## config.mk

```make
export PLATFORM = ihp-sg13g2
export DESIGN_NAME = mul_accumulator_flat
export DESIGN_NICKNAME = d
export VERILOG_FILES = /design/src/rtl/mul_accumulator_pkg.sv /design/src/rtl/mul_accumulator_if.sv /design/src/rtl/mul_accumulator_acc_alu.sv /design/src/rtl/mul_accumulator.sv /design/src/flat_wrapper.sv
export SDC_FILE = /design/constraint.sdc
export NUM_CORES = 1
export LEC_CHECK = 0
export BUFFER_PORTS_ARGS = -buffer_cell sg13g2_buf_4
export CORE_MARGIN = 25
export CORE_UTILIZATION = 38
export DETAILED_ROUTE_END_ITERATION = 16
export SYNTH_ARGS = -nofsm -noshare
export SYNTH_HDL_FRONTEND = slang
export SYNTH_HIERARCHICAL = 1
export SYNTH_SLANG_ARGS = --single-unit
```

## constraint.sdc

```tcl
create_clock -name clk -period 6.1 [get_ports clk]
set_input_delay 0.915 -clock clk [delete_from_list [all_inputs] [get_ports clk]]
set_output_delay 0.915 -clock clk [all_outputs]
set_load 0.1 [all_outputs]
```

## src/rtl/mul_accumulator_pkg.sv

```systemverilog
// Shared definitions for the multiply-accumulate readout block.
//   - opcode_e : operation applied to the running accumulator
//   - state_e  : handshake FSM state encoding
//   - K_DEFAULT: default multiplier operand width (accumulator is 2*K bits)
package mul_accumulator_pkg;

  localparam int K_DEFAULT = 16;

  typedef enum logic [1:0] {
    OP_NOP   = 2'b00,
    OP_LOAD  = 2'b01,
    OP_ACC   = 2'b10,
    OP_CLEAR = 2'b11
  } opcode_e;

  typedef enum logic [1:0] {
    IDLE = 2'b00,
    EXEC = 2'b01,
    HOLD = 2'b10
  } state_e;

endpackage

```

## src/rtl/mul_accumulator_if.sv

```systemverilog
// Request/result bus between the multiplier result stage and the accumulator.
//   in_valid/in_ready : request handshake carrying opcode + product
//   out_valid/out_ready : result handshake carrying acc_out + overflow
// master = request producer / result consumer, slave = accumulator block.
interface mul_accumulator_if
  import mul_accumulator_pkg::*;
#(
  parameter int K = K_DEFAULT
);
  logic             in_valid;
  logic             in_ready;
  logic [1:0]       opcode;
  logic [2*K-1:0]   product;
  logic             out_valid;
  logic             out_ready;
  logic [2*K-1:0]   acc_out;
  logic             overflow;

  modport master (
    output in_valid, opcode, product, out_ready,
    input  in_ready, out_valid, acc_out, overflow
  );

  modport slave (
    input  in_valid, opcode, product, out_ready,
    output in_ready, out_valid, acc_out, overflow
  );
endinterface

```

## src/rtl/mul_accumulator_acc_alu.sv

```systemverilog
// Combinational next-state logic for the accumulator and sticky overflow.
//   acc_i/ovf_i   : current accumulator and overflow flag
//   product_i     : captured unsigned product
//   opcode_i      : captured operation
//   acc_o/ovf_o   : values to load when the operation executes
// SAT selects the overflow policy: 0 wraps, 1 clamps to all-ones.
module acc_alu
  import mul_accumulator_pkg::*;
#(
  parameter int K   = K_DEFAULT,
  parameter int SAT = 0
) (
  input  logic [2*K-1:0] acc_i,
  input  logic [2*K-1:0] product_i,
  input  opcode_e        opcode_i,
  input  logic           ovf_i,
  output logic [2*K-1:0] acc_o,
  output logic           ovf_o
);
  localparam int W = 2 * K;

  // One extra bit so the carry out of the unsigned add is visible.
  logic [W:0] sum;

  function automatic logic [W-1:0] sat_or_wrap(input logic [W:0] s);
    if (SAT != 0 && s[W]) return '1;
    return s[W-1:0];
  endfunction

  always_comb begin
    sum   = {1'b0, acc_i} + {1'b0, product_i};
    acc_o = acc_i;
    ovf_o = ovf_i;
    case (opcode_i)
      OP_LOAD: begin
        acc_o = product_i;
        ovf_o = 1'b0;
      end
      OP_ACC: begin
        acc_o = sat_or_wrap(sum);
        // Sticky: a carry sets the flag, a clean add leaves it alone.
        if (sum[W]) ovf_o = 1'b1;
      end
      OP_CLEAR: begin
        acc_o = '0;
        ovf_o = 1'b0;
      end
      default: ;
    endcase
  end
endmodule

```

## src/rtl/mul_accumulator.sv

```systemverilog
// Accumulator stage fed by the 16x16 multiplier.
// Captures {opcode, product} on the request handshake, applies the opcode
// to a running 2K-bit accumulator one cycle later, then holds the result
// with out_valid until the consumer takes it.
//   clk, rst : clock and synchronous active-high reset
//   bus      : slave side of mul_accumulator_if (request + result handshakes)
// acc_out and overflow mirror the accumulator registers at all times.
module mul_accumulator
  import mul_accumulator_pkg::*;
#(
  parameter int K   = K_DEFAULT,
  parameter int SAT = 0
) (
  input  logic                clk,
  input  logic                rst,
  mul_accumulator_if.slave    bus
);
  localparam int W = 2 * K;

  state_e         state_q;
  opcode_e        op_q;
  logic [W-1:0]   prod_q;
  logic [W-1:0]   acc_q;
  logic [W-1:0]   acc_d;
  logic           ovf_q;
  logic           ovf_d;
  logic           in_ready_q;
  logic           out_valid_q;

  acc_alu #(
    .K   (K),
    .SAT (SAT)
  ) u_acc_alu (
    .acc_i     (acc_q),
    .product_i (prod_q),
    .opcode_i  (op_q),
    .ovf_i     (ovf_q),
    .acc_o     (acc_d),
    .ovf_o     (ovf_d)
  );

  // in_ready/out_valid are registered alongside the state so they change
  // on the same edge as the state they describe.
  always_ff @(posedge clk) begin
    if (rst) begin
      state_q     <= IDLE;
      op_q        <= OP_NOP;
      prod_q      <= '0;
      acc_q       <= '0;
      ovf_q       <= 1'b0;
      in_ready_q  <= 1'b1;
      out_valid_q <= 1'b0;
    end else begin
      case (state_q)
        IDLE: begin
          if (bus.in_valid) begin
            prod_q     <= bus.product;
            op_q       <= opcode_e'(bus.opcode);
            in_ready_q <= 1'b0;
            state_q    <= EXEC;
          end
        end
        EXEC: begin
          acc_q       <= acc_d;
          ovf_q       <= ovf_d;
          out_valid_q <= 1'b1;
          state_q     <= HOLD;
        end
        HOLD: begin
          // A request arriving together with out_ready waits for IDLE.
          if (bus.out_ready) begin
            out_valid_q <= 1'b0;
            in_ready_q  <= 1'b1;
            state_q     <= IDLE;
          end
        end
        default: begin
          out_valid_q <= 1'b0;
          in_ready_q  <= 1'b1;
          state_q     <= IDLE;
        end
      endcase
    end
  end

  assign bus.in_ready  = in_ready_q;
  assign bus.out_valid = out_valid_q;
  assign bus.acc_out   = acc_q;
  assign bus.overflow  = ovf_q;
endmodule

```

## src/flat_wrapper.sv

```systemverilog
// flat-port wrapper written by rule: the top's interface ports become plain ports
module mul_accumulator_flat import mul_accumulator_pkg::*;
#(
  parameter int K   = K_DEFAULT,
  parameter int SAT = 0
)
  (clk, rst, bus_in_valid, bus_opcode, bus_product, bus_out_ready, bus_in_ready, bus_out_valid, bus_acc_out, bus_overflow);
  mul_accumulator_if #(.K(K)) bus_i ();
  input  logic clk;
  input  logic rst;
  input wire logic [$bits(bus_i.in_valid)-1:0] bus_in_valid;
  input wire logic [$bits(bus_i.opcode)-1:0] bus_opcode;
  input wire logic [$bits(bus_i.product)-1:0] bus_product;
  input wire logic [$bits(bus_i.out_ready)-1:0] bus_out_ready;
  output wire logic [$bits(bus_i.in_ready)-1:0] bus_in_ready;
  output wire logic [$bits(bus_i.out_valid)-1:0] bus_out_valid;
  output wire logic [$bits(bus_i.acc_out)-1:0] bus_acc_out;
  output wire logic [$bits(bus_i.overflow)-1:0] bus_overflow;
  assign bus_i.in_valid = bus_in_valid;
  assign bus_i.opcode = bus_opcode;
  assign bus_i.product = bus_product;
  assign bus_i.out_ready = bus_out_ready;
  assign bus_in_ready = bus_i.in_ready;
  assign bus_out_valid = bus_i.out_valid;
  assign bus_acc_out = bus_i.acc_out;
  assign bus_overflow = bus_i.overflow;
  mul_accumulator #(.K(K), .SAT(SAT)) u_core (.clk(clk), .rst(rst), .bus(bus_i));
endmodule
```

After elaboration in Yosys (flattened, before gate mapping) --
Index checks and enable logic that the tools add are counted.
Word-level totals: register bits after elaboration 71, bits of input ports 38, word-level logic and storage cells 39, output and inout port bits 35
Cells by class: multiplexer cells 11, bitwise operators 2, eq/ne operators 8, $add $sub $neg 1, reductions and logical operators 10
Operators with widths (count):
- $pmux W32 S3 | 1
- $add A32 B32 Y33 | 1
- $reduce_and A2 Y1 | 4
- $eq A2 B2 Y1 const B | 3
- $ne A2 B2 Y1 const B | 3
- $pmux W1 S3 | 2
- $pmux W2 S3 | 1
- $reduce_and A3 Y1 | 2
- $eq A2 B1 Y1 const B | 2
- $mux W1 | 4
- $mux W2 | 2
- $reduce_bool A3 Y1 | 1
- $logic_not A2 Y1 | 1
- $not A1 Y1 | 2
- $pmux W1 S2 | 1
- $reduce_bool A2 Y1 | 1
- $reduce_or A2 Y1 | 1

Logic depth before layout (Yosys ltp) --
Gate-level depths: netlist of the first run.
depth in word-level cells 4, gate-level depth with buffers 17, depth with buffers taken out 14

Modules after synthesis --
The synthesis of the first run kept the hierarchy.
By module, submodules not included:
- mul_accumulator | area an instance 6105.4 sq um, cells an instance 311, seq. area each 3478.2 sq um, times used 1
- acc_alu | area an instance 4611.9 sq um, cells an instance 480, seq. area each 0.0 sq um, times used 1

Least setup slack after synthesis of the first run --
Ideal clock, no wire load.
path type reg2reg, start register u_core.acc_q[0] (netlist: u_core/bus.acc_out[0]), end register u_core.acc_q[30] (netlist: u_core/bus.acc_out[30]), stages on the path, launching flop included 17, buffers on the path 2, library setup time 0.124 ns, required time 5.976 ns, slack 3.619 ns, arrival time 2.357 ns, period minus slack after synthesis 2.481 ns, cells stage by stage dfrbpq_1 > a21o_2 > a221oi_1 > o21ai_1 > nand3_1 > buf_4 > a21o_1 > buf_4 > o21ai_1 > nand3_1 > a221oi_1 > or2_1 > nand3_1 > xnor2_1 > o21ai_1 > nand2_1 > a21oi_1
Between the ends: word-level cells in the longest chain between the ends 2
RTL lines:
- start: declaration | RTL line mul_accumulator.sv:23 | logic [W-1:0] acc_q;
- start signal: assignment | RTL line mul_accumulator.sv:49 | acc_q <= '0;
- start signal: assignment | RTL line mul_accumulator.sv:64 | acc_q <= acc_d;
- $add A32 B32 Y33 | RTL line mul_accumulator_acc_alu.sv:31 | sum = {1'b0, acc_i} + {1'b0, product_i};
- $pmux W32 S3 | RTL line mul_accumulator_acc_alu.sv:34 | case (opcode_i)
- net u_core.acc_d[30] | RTL line mul_accumulator.sv:24 | logic [W-1:0] acc_d;
The timed path passes the listed nets, and every way through them passes these cells. A chain may end at the register's enable or synchronous reset.

Final worst setup path of the first run --
Ends and elaborated chain as after synthesis.

==> results of run 1 <==
how the worst max path moves through the flow:
| stage | startpoint | end | slack (ps) | cells past startpoint |
|---|---|---|---|---|
| floorplan | u_core/bus.acc_out[0] | u_core/bus.acc_out[30] | 3620 | 16 |
| global placement | u_core/bus.acc_out[6] | u_core/bus.acc_out[30] | 3760 | 13 |
| detailed placement | u_core/bus.acc_out[0] | u_core/bus.acc_out[30] | 3650 | 14 |
| CTS | u_core/bus.acc_out[0] | u_core/bus.acc_out[30] | 3620 | 14 |
| global route | u_core/bus.acc_out[0] | u_core/bus.acc_out[30] | 3390 | 14 |
| finish | u_core/bus.acc_out[0] | u_core/bus.acc_out[30] | 3610 | 14 |
per-layer routing:
metal,global-route usage [%],vias up,share of wire [%]
Metal5,0,-,0.014
Metal4,0.1106,2,3.3
Metal3,10.55,116,46
Metal2,15.20,2513,51
Metal1,-,2931,-
per-stage QoR:
step / setup WS (ps) / instances / power, W
6_report: 3609 / 943 / 0.001377
5_1_grt: 3392 / 943 / 0.001426
4_1_cts: 3619 / 943 / 0.001387
3_5_place_dp: 3654 / 917 / 0.0008168
3_3_place_gp: 3758 / 917 / 0.0008152
2_1_floorplan: 3619 / 861 / 0.0007914
state kept, by name (all words and copies together) (netlist names):
register / flops
u_core/bus.acc_out: 32
u_core/bus.in_ready: 1
u_core/bus.out_valid: 1
u_core/bus.overflow: 1
u_core/op_q: 2
u_core/prod_q: 32
u_core/state_q: 2
layout make-up:
type,count,area [um^2]
tie cells,71,515.3
fillers,1756,15250
clock buffers,17,749.3
inverters,30,163.3
flip-flops and latches,71,3478
clock inverters,9,48.99
multi-input cells,617,6127
repair buffers,128,1452
cells by family (layout without fill, tap and decap cells):
| group | after synthesis | in the layout | share of synthesized area, % |
|---|---|---|---|
| xor gates and xnor gates | 44 | 44 | 5.959 |
| other | 1 | 71 | 0.06772 |
| AOI/OAI and AO/OA | 171 | 171 | 15.66 |
| buffers and inverters | 102 | 184 | 10.31 |
| and+or+nand+nor | 367 | 367 | 29.51 |
| muxes | 35 | 35 | 6.044 |
| DFF | 71 | 71 | 32.45 |
report_power, final:
group | total (W) | internal [W] | switching [W]
combinational | 0.000137 | 0.0000623 | 0.0000751
sequential | 0.000675 | 0.000654 | 0.0000201
clock | 0.000565 | 0.000397 | 0.000167
worst reg2reg max path: stages, from the launching register on:
cell,delay (ps)
dfrbpq_1,240
a21o_2,150
a221oi_1,130
o21ai_1,170
nand3_1,250
a21o_1,220
o21ai_1,110
nand3_1,170
a221oi_1,310
or2_1,160
nand3_1,110
xnor2_1,120
o21ai_1,90
nand2_1,60
a21oi_1,70
cell usage in the layout, fill, tap and decap left out, types with 3 or more instances in the layout:
cell | netlist | routed
nand3_1 | 28 | 28
o21ai_1 | 73 | 73
nor4_1 | 5 | 5
nand2_1 | 138 | 138
nor2_1 | 29 | 29
nor2b_1 | 70 | 70
and2_1 | 16 | 16
and3_1 | 8 | 8
a22oi_1 | 8 | 8
mux2_2 | 7 | 7
a21oi_1 | 68 | 68
inv_1 | 30 | 39
or2_1 | 20 | 20
nand2b_1 | 9 | 9
xor2_1 | 20 | 20
buf_4 | 4 | 72
nor3_1 | 20 | 20
mux2_1 | 28 | 28
dfrbpq_1 | 71 | 71
a221oi_1 | 17 | 17
tiehi | 1 | 71
nand4_1 | 4 | 4
a21o_1 | 4 | 4
buf_1 | 34 | 56
buf_16 | 3 | 16
xnor2_1 | 24 | 24
and4_1 | 3 | 3
nand3b_1 | 10 | 10
==> flow_summary.toml, run 1 <==
[status]
status = "complete, but fails checks"
violations = "max-fanout violations"

[detailed_routing]
viasPerCell = 5.898
wirelength_um = 22120
wl_per_cell_um = 23.46
wl_metal2_um = 11270
dr_wl_metal4_um = 724
dr_wl_metal3_um = 10130
drtIter0Drc = 299
first_pass_iters = 5
drc = 0
ant_nets = 0
via_count = 5562

[logic_synthesis]
synth.most_common_cell = "nand2_1"
synth_area_leaders = "dfrbpq_1 (32%), nand2_1 (9.3%), o21ai_1 (6.2%)"
syn_area_mm2 = 0.01072
synth.largest_area_cell = "dfrbpq_1"
synthTopCellsByCount = "nand2_1 (138), o21ai_1 (73), dfrbpq_1 (71)"
ys_warn_count = 5
yosysSeqAreaShare_pct = 32.45
synthFlopType = "dfrbpq_1"
synth_area_per_cell_um2 = 13.55
synth_top_area_share_pct = 32.45
synth_seq_cells = 71
synthCells = 791
yosysUniqueCellTypes = 39

[worst_setup_path]
cp_top_family = "compound AO/OA/AOI/OAI gates"
r2r_end = "u_core/bus.acc_out[30]"
ff2ff_path_depth = 14
worstReg2RegStart = "u_core/bus.acc_out[0]"
crit_path_end_kind = "flip-flop"
max_stage_delay_ps = 310
cp_data_arrival_time_ps = 2660
reg2reg_slack_ps = 3610
critical_path_class = "flip-flop to flip-flop"
cp_max_fo = 7
worst-path-buf-inv = 0
cp.required_ps = 6270
cp_slowest_cell = "a221oi_1"
cp-start-kind = "flip-flop"
crit_chain = "a21o_2, a221oi_1, o21ai_1, nand3_1, a21o_1, o21ai_1, nand3_1, a221oi_1, or2_1, nand3_1, xnor2_1, o21ai_1, nand2_1, a21oi_1"

[clock_network]
clock_latency_ps = 300
cts_tree = "built"
cts_sinks = 71
htree_levels = 4
cts_setup_buffers = 0
cts_made_buffers = 17
cts.clk_slew.worst_paths_ps = 30
postCtsHoldBufs = 0
ctsResizeCount = 0
cts-root-buf = "buf_8"
cts_buffer_depth = 2

[cells_and_area]
final_nets = 974
diodes = 0
design_area_mm2 = 0.01253
finish.utilization_pct = 45.11
syn2layout_area_growth_pct = 16.95
drive_above_1_share_pct = 10.71

[timing]
finalSetupViolCount = 0
timing.final.crit_share_pct = 40.83
slew_headroom_pct = 81.86
slew_viol_final = 0
worst_pin_slew_ps = 454.9
hold_viol_final = 0
fin_worst_skew_ps = 5.759
rsz0062_at_grt = "no"
tns_ps = 0
drv_fanout = 1
final.min_clock_period_ps = 2491
max_freq_mhz = 401.5
whs_ps = 324.2

[placed_design]
dpl-instance-area_mm2 = 0.01174
place.gp.congestion = 0.4853
hpwlAfterDp_um = 17490
portBuffers = 72

[floorplan]
start_util_pct = 38.58
taps = 0
core_mm2 = 0.02778
num_io_pins = 73
die_area_mm2 = 0.04750
placementRows = 44
die_h_um = 217.9
fp.dieW_um = 217.9

[pwr]
p_leak_nw = 1008
pwr_density_cell_mw_per_mm2 = 109.9
peakVddDrop_mv = 2.208

[global_routing]
grt-ovfl-total = 0
grt_max_degree = 17
grt_use_total_pct = 6.344
grt_pass1_wl_um = 35140
grt_pass1_vias = 5482
antenna_found_initial = 0

[job]
cap_violations = 0

[worst_hold_path]
worstHoldPathType = "flip-flop to flip-flop"
hp-start = "u_core/bus.acc_out[27]"
min_delay_worst_endpoint = "u_core/bus.acc_out[27]"
hold_path_depth = 2
Power figures use the tool's default switching activity.
==> inputs of run 2 (changes only) <==
--- a/config.mk
+++ b/config.mk
@@ -5,6 +5,7 @@
 export SDC_FILE = /design/constraint.sdc
 export NUM_CORES = 1
 export LEC_CHECK = 0
+export ABC_AREA = 1
 export BUFFER_PORTS_ARGS = -buffer_cell sg13g2_buf_4
 export CORE_MARGIN = 25
 export CORE_UTILIZATION = 38
==> constraint.sdc (replaced) <==
create_clock -name clk -period 2.1 [get_ports clk]
set_input_delay 0.315 -clock clk [delete_from_list [all_inputs] [get_ports clk]]
set_output_delay 0.315 -clock clk [all_outputs]
set_load 0.1 [all_outputs]
==> run 2 against run 1 <==
The run ends with max-fanout violations, negative setup slack unresolved. Sequential share of layout area is 0.44 points higher. Combinational power rose to 6.0 times the previous value. Die area fell by 15%. Final area down 1.2%. First-iteration DRC count fell by 28%. Setup slack lost 4700 ps. Sequential power rose to 3.0 times the previous value. Global-route usage grew 0.48 points. Utilization grew 11 points. Clock power rose to 3.0 times the previous value. Synthesized cell count is 12% lower. Critical endpoint is now u_core/bus.acc_out[19].
==> flow_summary.toml, run 2 <==
[status]
status = "complete, but fails checks"
violations = "max-fanout violations, negative setup slack"

[timing]
final.min_clock_period_ps = 3200
rsz0062_at_grt = "yes"
hold_viol_final = 0
slew_headroom_pct = 87.27
finalSetupViolCount = 17
timing.final.crit_share_pct = 152.4
finalWorstSetupSlack_ps = -1100
whs_ps = 162.2
max_freq_mhz = 312.5
drv_fanout = 1
slew_viol_final = 0
fin_worst_skew_ps = 8.487
worst_pin_slew_ps = 319.3

[cells_and_area]
layout_commonest_cell = "buf_1"
diodes = 0
syn2layout_area_growth_pct = 42.12
layout_common_cells = "buf_1 (224), nand2_1 (128), inv_1 (104)"
drive_above_1_share_pct = 14.00
final_nets = 1090
design_area_mm2 = 0.01239

[logic_synthesis]
synthCells = 699
synth.most_common_cell = "nand2_1"
ys_warn_count = 5
synthFlopType = "dfrbpq_1"
syn_area_mm2 = 0.008715
synth_top_area_share_pct = 39.92
synth_seq_cells = 71
synthTopCellsByCount = "nand2_1 (137), o21ai_1 (99), inv_1 (95)"
synth_area_leaders = "dfrbpq_1 (40%), nand2_1 (11%), o21ai_1 (10%)"
synth_area_per_cell_um2 = 12.47
yosysSeqAreaShare_pct = 39.92
yosysUniqueCellTypes = 22
synth.largest_area_cell = "dfrbpq_1"

[global_routing]
grt-ovfl-total = 0
antenna_found_initial = 0
grt_use_total_pct = 6.827
grt_pass1_wl_um = 32190
grt_pass1_vias = 5461
grt_max_degree = 17

[detailed_routing]
wirelength_um = 19890
first_pass_iters = 4
viasPerCell = 5.022
drtIter0Drc = 216
wl_per_cell_um = 18.69
via_count = 5343
drc = 0
ant_nets = 0

[worst_setup_path]
cp_max_fo = 3
cp-endpoint = "u_core/bus.acc_out[19]"
crit_path_start = "u_core/prod_q[0]"
cp-start-kind = "flip-flop"
critical_path_class = "flip-flop to flip-flop"
reg2reg_slack_ps = -1100
worstReg2RegStart = "u_core/prod_q[0]"
cp_data_arrival_time_ps = 3370
worst-path-buf-inv = 15
cp_slowest_cell = "dfrbpq_2"
worst_path_most_repeated_cell = "buf_1"
r2r_end = "u_core/bus.acc_out[19]"
max_stage_delay_ps = 190
ff2ff_path_depth = 40
cp.required_ps = 2270
cp.depth = 40
cp_top_family = "simple AND/OR/NAND/NOR gates"
crit_path_end_kind = "flip-flop"

[clock_network]
cts_sinks = 71
cts_buffer_depth = 2
postCtsHoldBufs = 0
clock_latency_ps = 300
cts_tree = "built"
htree_levels = 4
cts_made_buffers = 17
cts.clk_slew.worst_paths_ps = 30
cts-root-buf = "buf_8"

[placed_design]
dpl-instance-area_mm2 = 0.01114
place.gp.congestion = 0.4816
portBuffers = 72
hpwlAfterDp_um = 15260

[pwr]
peakVddDrop_mv = 11.69
pwr_density_cell_mw_per_mm2 = 364.8
p_leak_nw = 678.9
finalPower_w = 0.004518

[floorplan]
taps = 0
start_util_pct = 39.22
fp.dieW_um = 201.4
num_io_pins = 73
placementRows = 39
die_area_mm2 = 0.04058
die_h_um = 201.4
core_mm2 = 0.02222

[worst_hold_path]
worstHoldPathType = "input pin to flip-flop"

[job]
cap_violations = 0
## run 2: cell types whose count changed in the layout (fill, tap and decap cells not counted), sizes merged, moves of 23 or more
| cell | delta |
|---|---|
| o21ai | +26 |
| nor2 | +45 |
| inv | +69 |
| mux2 | -35 |
| nor2b | -69 |
| a22oi | +23 |
| buf | +172 |
| xnor2 | -24 |
## run 2: worst min path at each step
stage	from	end	slack (ps)	cells after the start
6_report	rst	u_core/state_q[1]	160	2
5_1_grt	rst	u_core/state_q[1]	130	2
4_1_cts	rst	u_core/bus.out_valid	130	2
3_5_place_dp	u_core/bus.in_ready	u_core/bus.in_ready	280	2
3_3_place_gp	u_core/bus.in_ready	u_core/bus.in_ready	280	2
2_1_floorplan	u_core/prod_q[10]	u_core/prod_q[10]	300	2
## run 2: logic make-up (layout without fill, tap and decap cells)
kind of cell / count (synthesis) / after routing / share of synthesized area (%)
flip-flops: 71 / 71 / 39.92
buffers and inverters: 130 / 425 / 11.20
XOR/XNOR: 2 / 2 / 0.3332
AO/OA/AOI/OAI: 195 / 195 / 20.93
AND/OR/NAND/NOR: 300 / 300 / 27.53
other: 1 / 71 / 0.08329
## run 2: per-stage QoR
stage | instances | setup TNS [ps] | util [%] | worst slack, ps
after detailed placement | 984 | -9135 | 50.11 | -985.7
after global placement | 984 | -8008 | 50.11 | -913.3
after global routing | 1064 | -17480 | 55.74 | -1446
after floorplan | 769 | -7447 | - | -942.1
after CTS | 1073 | -11340 | 55.79 | -956.3
final | 1064 | -11670 | 55.74 | -1100
## run 2: where the power goes
part | total [W] | switching, W | internal, W
Clock | 0.00168 | 0.000498 | 0.00118
Combinational | 0.000818 | 0.000523 | 0.000295
Sequential | 0.00202 | 0.0000603 | 0.00196
## run 2: what timing repair did
action                                  CTS  global route
resized for setup                         2            14
pin swaps                                 6            12
setup buffers                            58            21
endpoints found under the setup margin   16            19
## run 2: cell type report
type / instances / area, um^2
Timing Repair Buffer: 295 / 2676
Clock buffer: 22 / 785.6
Fill cell: 1349 / 9834
Sequential cell: 71 / 3491
Clock inverter: 9 / 48.99
Multi-Input combinational cell: 497 / 4311
Inverter: 99 / 557.0
Tie cell: 71 / 515.3
## run 2: routing by layer
metal / track usage, % / wire, um / vias to the layer above
Metal4: 0 / 803 / 3
Metal1: - / - / 2960
Metal5: 0 / 25 / -
Metal3: 11.74 / 9241 / 94
Metal2: 16.00 / 9821 / 2286
==> inputs of run 3 (changes only) <==
--- a/config.mk
+++ b/config.mk
@@ -7,7 +7,6 @@
 export LEC_CHECK = 0
 export ABC_AREA = 1
 export BUFFER_PORTS_ARGS = -buffer_cell sg13g2_buf_4
-export CORE_MARGIN = 25
 export CORE_UTILIZATION = 38
 export DETAILED_ROUTE_END_ITERATION = 16
 export SYNTH_ARGS = -nofsm -noshare
==> run 3 against run 2 <==
The flow still finishes with violations (max-fanout violations, negative setup slack). Sequential cell count did not move. Global-route usage is 2.3 points higher. Final area is 4.8% higher. Wire length rose by 9.6%. Critical endpoint is now u_core/bus.acc_out[4].
==> flow_summary.toml, run 3 (synthesized netlist as in run 2, its figures left out) <==
[status]
status = "complete, but fails checks"
violations = "max-fanout violations, negative setup slack"

[worst_setup_path]
cp_slowest_cell = "dfrbpq_2"
cp-start-kind = "flip-flop"
cp_data_arrival_time_ps = 3600
critical_path_class = "flip-flop to flip-flop"
max_stage_delay_ps = 190
cp.required_ps = 2270
cp_max_fo = 3
crit_path_end_kind = "flip-flop"
worst_path_most_repeated_cell = "buf_1"

[clock_network]
clock_latency_ps = 300
htree_levels = 4
cts_sinks = 71
cts_buffer_depth = 2
postCtsHoldBufs = 0
cts.clk_slew.worst_paths_ps = 30
cts_tree = "built"
cts_made_buffers = 17
cts-root-buf = "buf_8"

[global_routing]
grt-ovfl-total = 0
grt-busiest-layer = "Metal2"
metal4_usage_pct = 2.356
antenna_found_initial = 0
grt_pass1_vias = 6009
grt_pass1_wl_um = 36270
use_metal2_pct = 22.03
grt_use_total_pct = 9.153
grt_util_metal3_pct = 13.38
grt_max_degree = 17

[placed_design]
dpl_worst_slack_ps = -961.3
placed_cells = 986
place.gp.congestion = 0.4743
portBuffers = 72
hpwlAfterDp_um = 14870
dpl-instance-area_mm2 = 0.01114

[detailed_routing]
dr_wl_metal3_um = 9007
drtIter0Drc = 351
wl_per_cell_um = 19.36
ant_nets = 0
dr_wl_metal4_um = 1912
via_count = 5701
wl_metal2_um = 10880
wirelength_um = 21800
drc = 0
first_pass_iters = 4
viasPerCell = 5.063

[cells_and_area]
multiInputGateArea_mm2 = 0.004355
design_area_mm2 = 0.01297
seq_area_mm2 = 0.003491
stdcell_count = 1126
layout_commonest_cell = "buf_1"
final_nets = 1151
fillCellCount = 1321
drive_above_1_share_pct = 15.28
syn2layout_area_growth_pct = 48.89
diodes = 0
layout_common_cells = "buf_1 (273), nand2_1 (122), inv_1 (104)"

[floorplan]
num_io_pins = 73
taps = 0
fp.dieW_um = 186.4
placementRows = 39
die_h_um = 186.4
core_mm2 = 0.02222
die_area_mm2 = 0.03476
start_util_pct = 39.22

[timing]
whs_ps = 164.5
slew_headroom_pct = 83.60
finalWorstSetupSlack_ps = -1332
max_freq_mhz = 291.3
fin_worst_skew_ps = 12.47
hold_viol_final = 0
finalSetupViolCount = 17
timing.final.crit_share_pct = 163.4
final.min_clock_period_ps = 3432
drv_fanout = 1
slew_viol_final = 0
rsz0062_at_grt = "yes"
worst_pin_slew_ps = 411.1

[pwr]
peakVddDrop_mv = 24.76
p_leak_nw = 647.4
finalPower_w = 0.004568
pwr_density_cell_mw_per_mm2 = 352.0

[job]
cap_violations = 0

[worst_hold_path]
worstHoldPathType = "input pin to flip-flop"
-- run 3: path summary, 6_finish.rpt --
check | cells past startpoint | startpoint | slack [ps] | endpoint
max | 43 | u_core/bus.acc_out[0] | -1330 | u_core/bus.acc_out[4]
min | 2 | rst | 160 | u_core/state_q[0]
max reg2reg | 43 | u_core/bus.acc_out[0] | -1330 | u_core/bus.acc_out[4]
min reg2reg | 2 | u_core/bus.in_ready | 310 | u_core/bus.in_ready
-- run 3: timing repair --
action / CTS / global route
pin swaps: 17 / 27
gates resized for setup: 5 / 37
setup buffers: 175 / 24
endpoints found under the setup margin: 16 / 24
-- run 3: worst max-delay path, delay by kind of cell (launching register included) --
kind,cells,cell delay (ps)
buffers and inverters,34,2320
AND/OR/NAND/NOR,6,490
AO/OA/AOI/OAI,3,310
flip-flops,1,190
-- run 3: power by group --
group / internal (W) / switching, W
sequential: 0.00196 / 0.0000630
clock: 0.00118 / 0.000504
combinational: 0.000313 / 0.000540
total: 0.00346 / 0.00111
-- run 3: cell type report --
cell class	count	area share, %
multi-input cells	497	33.56
flip-flops and latches	71	26.91
repair buffers	356	24.78
clock buffers	23	6.111
inverters	99	4.293
tie cells	71	3.971
clock inverters	9	0.3776
-- run 3: through the flow --
stage	utilization (%)	setup TNS [ps]
finish	58.39	-13460
global route	58.39	-19500
CTS	59.67	-12500
detailed placement	50.16	-8566
global placement	50.16	-7579
floorplan	-	-7447
-- run 3: layer usage --
metal	share of wire [%]	vias up
Metal2	50	2402
Metal3	41	197
Metal5	0	-
Metal1	-	3102
Metal4	8.8	0
